## config.mk

```make
export PLATFORM = asap7
export DESIGN_NAME = obi_to_axi_lite_master
export DESIGN_NICKNAME = d
export VERILOG_FILES = /design/src/rtl/obi_to_axi_lite_master.sv
export SDC_FILE = /design/constraint.sdc
export NUM_CORES = 1
export LEC_CHECK = 0
export BUFFER_PORTS_ARGS = -buffer_cell BUFx4_ASAP7_75t_R
export CAP_MARGIN = 20
export CORE_MARGIN = 0.75
export CORE_UTILIZATION = 45
export CORNER = BC
export CTS_BUF_LIST = BUFx4_ASAP7_75t_R BUFx8_ASAP7_75t_R
export DETAILED_ROUTE_END_ITERATION = 8
export PLACE_DENSITY = 0.79
export SYNTH_ARGS = -nofsm -noshare
export SYNTH_HDL_FRONTEND = slang
export SYNTH_SLANG_ARGS = --single-unit
```

## constraint.sdc

```tcl
# times in ps, capacitances in fF
create_clock -name clk_i -period 171 [get_ports clk_i]
set_input_delay 34.2 -clock clk_i [delete_from_list [all_inputs] [get_ports clk_i]]
set_output_delay 34.2 -clock clk_i [all_outputs]
set_load 1 [all_outputs]
```

## src/rtl/obi_to_axi_lite_master.sv

```systemverilog
// Bridges an OBI manager port onto an AXI4-Lite manager, one transaction at a time.
// Ports:
//   clk_i, rst_i             clock, synchronous active-high reset
//   obi_req_i/obi_gnt_o      OBI address phase (grant is combinational)
//   obi_addr_i/we_i/be_i/wdata_i  OBI request payload
//   obi_rvalid_o/rdata_o/err_o    OBI response (one-cycle pulse)
//   m_aw*/m_w*/m_b*          AXI-Lite write channels
//   m_ar*/m_r*               AXI-Lite read channels
//   busy_o                   transaction in flight
//   err_cnt_o                saturating count of non-OKAY responses
module obi_to_axi_lite_master #(
  parameter int unsigned ADDR_WIDTH = 32,
  parameter int unsigned DATA_WIDTH = 32,
  parameter logic [2:0]  AXI_PROT   = 3'b000
) (
  input  logic                    clk_i,
  input  logic                    rst_i,
  input  logic                    obi_req_i,
  output logic                    obi_gnt_o,
  input  logic [ADDR_WIDTH-1:0]   obi_addr_i,
  input  logic                    obi_we_i,
  input  logic [DATA_WIDTH/8-1:0] obi_be_i,
  input  logic [DATA_WIDTH-1:0]   obi_wdata_i,
  output logic                    obi_rvalid_o,
  output logic [DATA_WIDTH-1:0]   obi_rdata_o,
  output logic                    obi_err_o,
  output logic [ADDR_WIDTH-1:0]   m_awaddr_o,
  output logic [2:0]              m_awprot_o,
  output logic                    m_awvalid_o,
  input  logic                    m_awready_i,
  output logic [DATA_WIDTH-1:0]   m_wdata_o,
  output logic [DATA_WIDTH/8-1:0] m_wstrb_o,
  output logic                    m_wvalid_o,
  input  logic                    m_wready_i,
  input  logic [1:0]              m_bresp_i,
  input  logic                    m_bvalid_i,
  output logic                    m_bready_o,
  output logic [ADDR_WIDTH-1:0]   m_araddr_o,
  output logic [2:0]              m_arprot_o,
  output logic                    m_arvalid_o,
  input  logic                    m_arready_i,
  input  logic [DATA_WIDTH-1:0]   m_rdata_i,
  input  logic [1:0]              m_rresp_i,
  input  logic                    m_rvalid_i,
  output logic                    m_rready_o,
  output logic                    busy_o,
  output logic [7:0]              err_cnt_o
);

  localparam int unsigned STRB_WIDTH = DATA_WIDTH / 8;

  typedef enum logic [2:0] {
    IDLE   = 3'd0,
    WR_REQ = 3'd1,
    WR_RSP = 3'd2,
    RD_REQ = 3'd3,
    RD_RSP = 3'd4,
    RSP    = 3'd5
  } state_e;

  state_e                  state_q;
  logic [ADDR_WIDTH-1:0]   addr_q;
  logic [DATA_WIDTH-1:0]   wdata_q;
  logic [STRB_WIDTH-1:0]   be_q;
  logic                    awvalid_q, wvalid_q, aw_done_q, w_done_q;
  logic                    bready_q, arvalid_q, rready_q;
  logic                    rvalid_q, err_q;
  logic [DATA_WIDTH-1:0]   rdata_q;
  logic [7:0]              err_cnt_q;

  logic aw_hs, w_hs, b_err, r_err, cnt_sat;

  assign aw_hs   = awvalid_q & m_awready_i;
  assign w_hs    = wvalid_q & m_wready_i;
  assign b_err   = (m_bresp_i != 2'b00);
  assign r_err   = (m_rresp_i != 2'b00);
  assign cnt_sat = (err_cnt_q == 8'hFF);

  // Grant only while idle; this is what enforces a single outstanding transaction.
  assign obi_gnt_o = obi_req_i & (state_q == IDLE);

  // Transaction FSM with all AXI/OBI handshake outputs held in registers.
  always_ff @(posedge clk_i) begin
    if (rst_i) begin
      state_q   <= IDLE;
      addr_q    <= '0;
      wdata_q   <= '0;
      be_q      <= '0;
      awvalid_q <= 1'b0;
      wvalid_q  <= 1'b0;
      aw_done_q <= 1'b0;
      w_done_q  <= 1'b0;
      bready_q  <= 1'b0;
      arvalid_q <= 1'b0;
      rready_q  <= 1'b0;
      rvalid_q  <= 1'b0;
      err_q     <= 1'b0;
      rdata_q   <= '0;
      err_cnt_q <= 8'h00;
    end else begin
      rvalid_q <= 1'b0;
      case (state_q)
        IDLE: begin
          if (obi_req_i) begin
            addr_q  <= obi_addr_i;
            wdata_q <= obi_wdata_i;
            be_q    <= obi_be_i;
            if (obi_we_i) begin
              state_q   <= WR_REQ;
              awvalid_q <= 1'b1;
              wvalid_q  <= 1'b1;
              aw_done_q <= 1'b0;
              w_done_q  <= 1'b0;
            end else begin
              state_q   <= RD_REQ;
              arvalid_q <= 1'b1;
            end
          end
        end
        WR_REQ: begin
          // AW and W retire independently; leave once both have been accepted.
          if (aw_hs) begin
            awvalid_q <= 1'b0;
            aw_done_q <= 1'b1;
          end
          if (w_hs) begin
            wvalid_q <= 1'b0;
            w_done_q <= 1'b1;
          end
          if ((aw_done_q | aw_hs) & (w_done_q | w_hs)) begin
            state_q  <= WR_RSP;
            bready_q <= 1'b1;
          end
        end
        WR_RSP: begin
          if (m_bvalid_i) begin
            bready_q <= 1'b0;
            rdata_q  <= '0;
            err_q    <= b_err;
            rvalid_q <= 1'b1;
            state_q  <= RSP;
            if (b_err && !cnt_sat) err_cnt_q <= err_cnt_q + 8'd1;
          end
        end
        RD_REQ: begin
          if (m_arready_i) begin
            arvalid_q <= 1'b0;
            rready_q  <= 1'b1;
            state_q   <= RD_RSP;
          end
        end
        RD_RSP: begin
          if (m_rvalid_i) begin
            rready_q <= 1'b0;
            rdata_q  <= m_rdata_i;
            err_q    <= r_err;
            rvalid_q <= 1'b1;
            state_q  <= RSP;
            if (r_err && !cnt_sat) err_cnt_q <= err_cnt_q + 8'd1;
          end
        end
        RSP: begin
          state_q <= IDLE;
        end
        default: begin
          state_q <= IDLE;
        end
      endcase
    end
  end

  assign obi_rvalid_o = rvalid_q;
  assign obi_rdata_o  = rdata_q;
  assign obi_err_o    = err_q;
  assign m_awaddr_o   = addr_q;
  assign m_awprot_o   = AXI_PROT;
  assign m_awvalid_o  = awvalid_q;
  assign m_wdata_o    = wdata_q;
  assign m_wstrb_o    = be_q;
  assign m_wvalid_o   = wvalid_q;
  assign m_bready_o   = bready_q;
  assign m_araddr_o   = addr_q;
  assign m_arprot_o   = AXI_PROT;
  assign m_arvalid_o  = arvalid_q;
  assign m_rready_o   = rready_q;
  assign busy_o       = (state_q != IDLE);
  assign err_cnt_o    = err_cnt_q;

endmodule

```

==> results.py, run 1 <==
metrics = {
    "power": {
        "power_switching_share_pct": 30.9,
        "leakagePower_nw": 81.3,
        "vdd_ir_drop_max_mv": 12.0,
        "powerDensity_nw_per_um2": 45700,
        "internal-power_mw": 3.72,
        "p_clk_share_pct": 18.4,
        "seqPwrFrac_pct": 29.1,
        "fin_total_pwr_mw": 5.39,
        "power_frac_comb_pct": 52.5,
        "power_switching_mw": 1.67,
    },
    "sta": {
        "timing.fmax_mhz": 5020,
        "finalSetupViolCount": 97,
        "relSlewSlack_pct": 80.3,
        "layout_min_cycle_time_ps": 199,
        "slew_violations": 0,
        "tightest_slew_ps": 62.9,
        "rsz0062_at_grt": "yes",
        "finalHoldViolations": 0,
        "postLayoutSetupSlackWorst_ps": -28.3,
        "fin_skew_ps": 2.91,
        "period_share_pct": 117,
    },
    "synthesis": {
        "synth_area_um2": 77.3,
        "yosys_warnings": 1,
        "avgSynthCellArea_um2": 0.124,
        "synthDistinctLibCells": 34,
        "syn-instance-count": 624,
        "yosys_register_bits": 120,
        "yosysSeqAreaShare_pct": 45.3,
    },
    "clocking": {
        "clockBufferDepth": 2,
        "h-tree-depth": 4,
        "cts_buffers": 17,
        "clock-root-buffer": "BUFx4",
        "cts_tree": "done",
        "clk_pin_slew_ps": 12,
        "clock_sinks": 120,
        "insertion_delay_ps": 56,
    },
    "setup_path": {
        "critPathKind": "flip-flop to primary output",
        "rrSetupSlack_ps": -26,
        "path_max_fanout": 3,
        "cp_slowest_cell": "DFFHQNx1",
        "start_kind": "flip-flop",
        "reg2reg_to": "err_cnt_o[2]",
        "crit_path_end_kind": "primary output",
        "cp_top_family": "buffers and inverters",
        "slowest_delay_ps": 40,
        "worst-path-buf-inv": 4,
        "required_ps": 137,
        "worst_path_most_repeated_cell": "BUFx6f",
        "cp.arrival_ps": 165,
        "r2r-start": "state_q[0]",
        "worstPathCellList": "BUFx3 -> AND3x4 -> BUFx6f -> INVx4 -> BUFx6f",
        "r2r.worst_path.cells": 8,
    },
    "route": {
        "dr.pass1.iters": 6,
        "drc": 0,
        "first_iter_violations": 212,
        "drt-vias-per-instance": 6.70,
        "wl_per_cell_um": 2.00,
        "vias": 7099,
        "ant_nets": 0,
        "wirelength_mm": 2.12,
    },
    "global_routing": {
        "grt.overflow.total": 0,
        "grt_start_max_net_pins": 53,
        "grt_pass1_vias": 6629,
        "grt_pass1_wl_mm": 3.16,
        "grt_usage_pct": 11.5,
    },
    "min_path": {
        "whs_path_depth": 2,
        "hold_path.class": "input port to flip-flop",
        "worstHoldStart": "obi_addr_i[22]",
        "min_to": "m_araddr_o[22]",
    },
    "outcome": {
        "violations": "negative setup slack",
        "status": "finished with violations",
    },
    "place": {
        "dpl.hpwl_mm": 1.49,
        "globalplace.congestion": 0.574,
        "portBuffers": 261,
        "dp_slack_ps": -12.6,
    },
    "floorplan": {
        "rows": 48,
        "dieArea_um2": 213,
        "initial_utilization_pct": 45.6,
        "io-pin-count": 268,
        "die_h_um": 14.6,
        "fp.coreArea_um2": 169,
        "die_x_um": 14.6,
    },
    "final_layout": {
        "area_growth_pct": 52.5,
        "multi_input_area_um2": 30.3,
        "num-nets-final": 1065,
        "seqCellArea_um2": 35.0,
        "antenna_cells": 0,
        "fillCellCount": 770,
        "drive_gt1_share_pct": 59.3,
    },
    "flow_run": {
        "drv_cap": 0,
    },
}
## Yosys cell counts
| master | instances | share of area, % |
|---|---|---|
| DFFHQNx1 | 120 | 45 |
| OR5x1 | 3 | 0.45 |
| INVx5 | 1 | 0.13 |
| AO21x1 | 76 | 8.6 |
| OA222x2 | 1 | 0.23 |
| OA21x2 | 10 | 1.3 |
| AOI22x1 | 2 | 0.38 |
| OA211x2 | 75 | 11 |
| BUFx6f | 4 | 0.75 |
| OR4x2 | 2 | 0.30 |
| OR2x2 | 4 | 0.45 |
| NAND2x1 | 6 | 0.68 |
| AOI21x1 | 6 | 0.91 |
| AOI211x1 | 4 | 0.91 |
| BUFx3 | 6 | 0.68 |
| NAND2x2 | 1 | 0.19 |
| AND2x4 | 1 | 0.19 |
| AND5x1 | 2 | 0.30 |
| AND3x2 | 2 | 0.26 |
| OR3x4 | 1 | 0.17 |
| OR4x1 | 2 | 0.26 |
| OR3x2 | 1 | 0.13 |
| TIELOx1 | 1 | 0.057 |
| AO22x2 | 1 | 0.19 |
| AND2x2 | 36 | 4.1 |
| BUFx2 | 76 | 7.2 |
| AO31x2 | 1 | 0.30 |
| AND3x1 | 7 | 0.79 |
| AO32x1 | 33 | 5.0 |
| OR3x1 | 4 | 0.45 |
| NOR2x1 | 5 | 0.57 |
| AND4x1 | 1 | 0.13 |
| INVx1 | 128 | 7.2 |
| OAI21x1 | 1 | 0.15 |
## power groups by stage
stage                     clock, mW  sequential [mW]  combinational [mW]
after floorplan                   0             1.60                1.66
after global placement            0             1.60                2.44
after detailed placement          0             1.60                2.47
after CTS                      1.00             1.57                2.74
after global routing           1.04             1.58                2.94
final                         0.995             1.57                2.83
## kinds of logic (layout without fill, tap and decap cells)
kind of cell           after synthesis  count (layout)  synth area share (%)
buffers and inverters              215             550                  16.0
AOI/OAI and AO/OA                  210             210                  29.3
other                                1               6                0.0566
and+or+nand+nor                     78              78                  9.41
DFF                                120             120                  45.3
## cells in the final DEF, fill, tap and decap left out, types with 4 or more instances in the layout
cell type / netlist / routed
OA21x2: 10 / 10
INVx1: 128 / 119
INVx3: 0 / 6
OR2x2: 4 / 4
BUFx4f: 0 / 5
INVx4: 0 / 4
AO32x1: 33 / 33
AND3x1: 7 / 5
TIELOx1: 1 / 6
AO21x1: 76 / 76
BUFx2: 76 / 59
AOI21x1: 6 / 6
OR3x1: 4 / 4
DFFHQNx1: 120 / 120
BUFx8: 0 / 19
AOI211x1: 4 / 4
BUFx6f: 4 / 27
NAND2x1: 6 / 4
AND2x2: 36 / 35
BUFx3: 6 / 42
BUFx4: 0 / 254
INVx2: 0 / 8
OA211x2: 75 / 75
BUFx12f: 0 / 4
NOR2x1: 5 / 4
## how the worst max path moves through the flow
stage	start	endpoint	slack [ps]	cells after the start
after floorplan	state_q[1]	state_q[2]	-16	6
after global placement	state_q[2]	m_araddr_o[20]	-10	6
after detailed placement	state_q[2]	m_araddr_o[20]	-13	6
after CTS	state_q[2]	busy_o	-29	5
after global routing	state_q[2]	busy_o	-35	5
final	state_q[2]	busy_o	-28	5
## final cells by class
class	instances	area share (%)
Clock buffer	20	2.91
Clock inverter	11	0.754
Inverter	129	5.00
Multi-Input combinational cell	288	25.7
Sequential cell	120	29.7
Tap cell	96	2.37
Tie cell	6	0.223
Timing Repair Buffer	390	33.4
## flip-flops by register name, indices dropped and copies added, names as in the netlist, 3 cells and up
register     count
m_araddr_o      32
m_wstrb_o        4
err_cnt_o        8
obi_rdata_o     32
m_wdata_o       32
state_q          3
## per-stage QoR
step           hold WS (ps)  setup TNS [ps]  utilization, %  instance area (µm²)  std cells
2_1_floorplan          37.3            -399               -                 77.8        629
3_3_place_gp           40.4            -751            62.1                  105        946
3_5_place_dp           40.6            -955            62.1                  105        946
4_1_cts              0.0236            -938            66.5                  113        998
5_1_grt              0.0296           -1511            69.6                  118       1060
6_report               3.84           -1162            69.6                  118       1060
## routing by layer
metal  vias to the layer above  track usage [%]  wire [µm]  share of wire [%]
M1                        2718                -          -                  -
M2                        3611             23.6        705                 33
M3                         620             21.9        993                 47
M4                         150             6.14        298                 14
M5                           0             5.06        119                5.6
M6                           0                0          0                  0
M7                           -                0          0                  0
## what timing repair did
item,in CTS,in global routing
gates resized for setup,45,21
pin swaps,16,8
setup endpoints to repair,109,107
hold endpoints to repair,11,54
setup buffers,13,7
hold buffers,5,54
gates cloned,5,1
Note: power is estimated with default switching activity, not from simulation.
==> run 2, diff against run 1 <==
--- a/config.mk
+++ b/config.mk
@@ -12,6 +12,7 @@
 export CORNER = BC
 export CTS_BUF_LIST = BUFx4_ASAP7_75t_R BUFx8_ASAP7_75t_R
 export DETAILED_ROUTE_END_ITERATION = 8
+export HOLD_SLACK_MARGIN = 15.0
 export PLACE_DENSITY = 0.79
 export SYNTH_ARGS = -nofsm -noshare
 export SYNTH_HDL_FRONTEND = slang
==> results.py, run 2 (synthesized netlist as in run 1, its figures left out) <==
metrics = {
    "sta": {
        "setup_tns_ps": -1185,
        "rsz0062_at_grt": "yes",
        "slew_violations": 0,
        "timing.fmax_mhz": 5010,
        "postLayoutSetupSlackWorst_ps": -28.5,
        "fin_skew_ps": 3.41,
        "layout_min_cycle_time_ps": 200,
        "period_share_pct": 117,
        "finalHoldViolations": 0,
        "relSlewSlack_pct": 81.3,
        "tightest_slew_ps": 59.7,
        "finalSetupViolCount": 97,
    },
    "place": {
        "portBuffers": 261,
        "dpl.hpwl_mm": 1.49,
        "globalplace.congestion": 0.574,
    },
    "clocking": {
        "insertion_delay_ps": 57,
        "clk_pin_slew_ps": 12,
        "clock_sinks": 120,
        "cts_tree": "done",
        "clock-root-buffer": "BUFx4",
        "clockBufferDepth": 2,
        "cts_buffers": 17,
        "h-tree-depth": 4,
    },
    "setup_path": {
        "rrSetupSlack_ps": -26,
        "critPathKind": "flip-flop to primary output",
        "r2r-start": "state_q[0]",
        "required_ps": 137,
        "crit_path_end_kind": "primary output",
        "cp-startpoint": "state_q[2]",
        "start_kind": "flip-flop",
        "path_max_fanout": 3,
        "cp.arrival_ps": 165,
    },
    "route": {
        "wirelength_mm": 2.31,
        "first_iter_violations": 189,
        "ant_nets": 0,
        "wl_m4_um": 311,
        "vias": 7645,
        "wl_per_cell_um": 1.97,
        "route.m3.wl_mm": 1.14,
        "drt-vias-per-instance": 6.51,
        "dr.pass1.iters": 4,
        "wl_m2_um": 749,
        "drc": 0,
    },
    "final_layout": {
        "layout_commonest_cell": "BUFx4",
        "drive_gt1_share_pct": 63.6,
        "num-nets-final": 1179,
        "antenna_cells": 0,
        "area_growth_pct": 63.3,
        "final_cell_mix": "BUFx4, BUFx2, DFFHQNx1",
    },
    "floorplan": {
        "die_x_um": 14.6,
        "fp.coreArea_um2": 169,
        "rows": 48,
        "io-pin-count": 268,
        "initial_utilization_pct": 45.6,
        "dieArea_um2": 213,
        "die_h_um": 14.6,
    },
    "global_routing": {
        "grt_usage_pct": 13.0,
        "grt_pass1_wl_mm": 3.59,
        "grt.overflow.total": 0,
        "grt_pass1_vias": 7498,
        "grt_start_max_net_pins": 53,
    },
    "power": {
        "power_switching_mw": 1.70,
        "power_switching_share_pct": 31.1,
        "powerDensity_nw_per_um2": 43300,
        "seqPwrFrac_pct": 28.7,
        "vdd_ir_drop_max_mv": 12.2,
        "leakagePower_nw": 86.3,
        "p_clk_share_pct": 18.3,
        "power_frac_comb_pct": 53.0,
        "internal-power_mw": 3.77,
        "fin_total_pwr_mw": 5.47,
    },
    "min_path": {
        "hold_path.class": "input port to flip-flop",
        "worstHoldStart": "obi_we_i",
    },
    "outcome": {
        "violations": "negative setup slack",
        "status": "finished with violations",
    },
    "flow_run": {
        "drv_cap": 0,
    },
}
[run 2: changes by cell type in the layout (fill, tap and decap cells not counted), sizes merged]
cell	delta
BUF	+114
[run 2: final cells by class]
class	count	area, µm²
Fill cell	686	43.2
Inverter	129	5.89
Sequential cell	120	35.0
Timing Repair Buffer	504	47.7
Tie cell	6	0.262
Tap cell	96	2.80
Clock inverter	11	0.889
Clock buffer	20	3.43
Multi-Input combinational cell	288	30.3
[run 2: through the flow]
| stage | instance area (µm²) | setup slack, ps | hold slack, ps | util, % | cells |
|---|---|---|---|---|---|
| after floorplan | 77.8 | -16.1 | 37.3 | - | 629 |
| after global placement | 105 | -10.5 | 40.4 | 62.1 | 946 |
| after detailed placement | 105 | -12.6 | 40.6 | 62.1 | 946 |
| after CTS | 125 | -29.3 | 15.3 | 73.6 | 1163 |
| after global routing | 126 | -35.1 | 15.6 | 74.5 | 1174 |
| final | 126 | -28.5 | 19.3 | 74.5 | 1174 |
[run 2: critical path, stage by stage (launching register included)]
cell	delay [ps]
DFFHQNx1	40
BUFx3	16
AND3x4	21
BUFx6f	14
INVx4	5
BUFx6f	11
[run 2: repair_timing]
action | CTS | global route
hold buffers | 170 | 3
gates cloned | 5 | 1
setup endpoints to repair | 109 | 107
pin swaps | 16 | 8
hold endpoints to repair | 108 | 3
resized for setup | 45 | 21
setup buffers | 13 | 7
[run 2: final timing paths]
kind,end,depth (start not counted)
max,busy_o,5
min,state_q[1],4
max reg2reg,err_cnt_o[2],8
min reg2reg,m_rready_o,1
[run 2: layer usage]
metal  up-vias  share of wire, %  track usage (%)
M4         157                13             5.91
M5           0               4.7             4.29
M6           0                 0                0
M1        2946                 -                -
M3         650                49             27.1
M7           -                 0                0
M2        3892                32             26.0
[run 2: power groups by stage]
stage / logic [mW] / registers, mW / clock network [mW]
2_1_floorplan: 1.66 / 1.60 / 0
3_3_place_gp: 2.44 / 1.60 / 0
3_5_place_dp: 2.47 / 1.60 / 0
4_1_cts: 2.82 / 1.57 / 1.00
5_1_grt: 3.00 / 1.58 / 1.04
6_report: 2.90 / 1.57 / 0.999
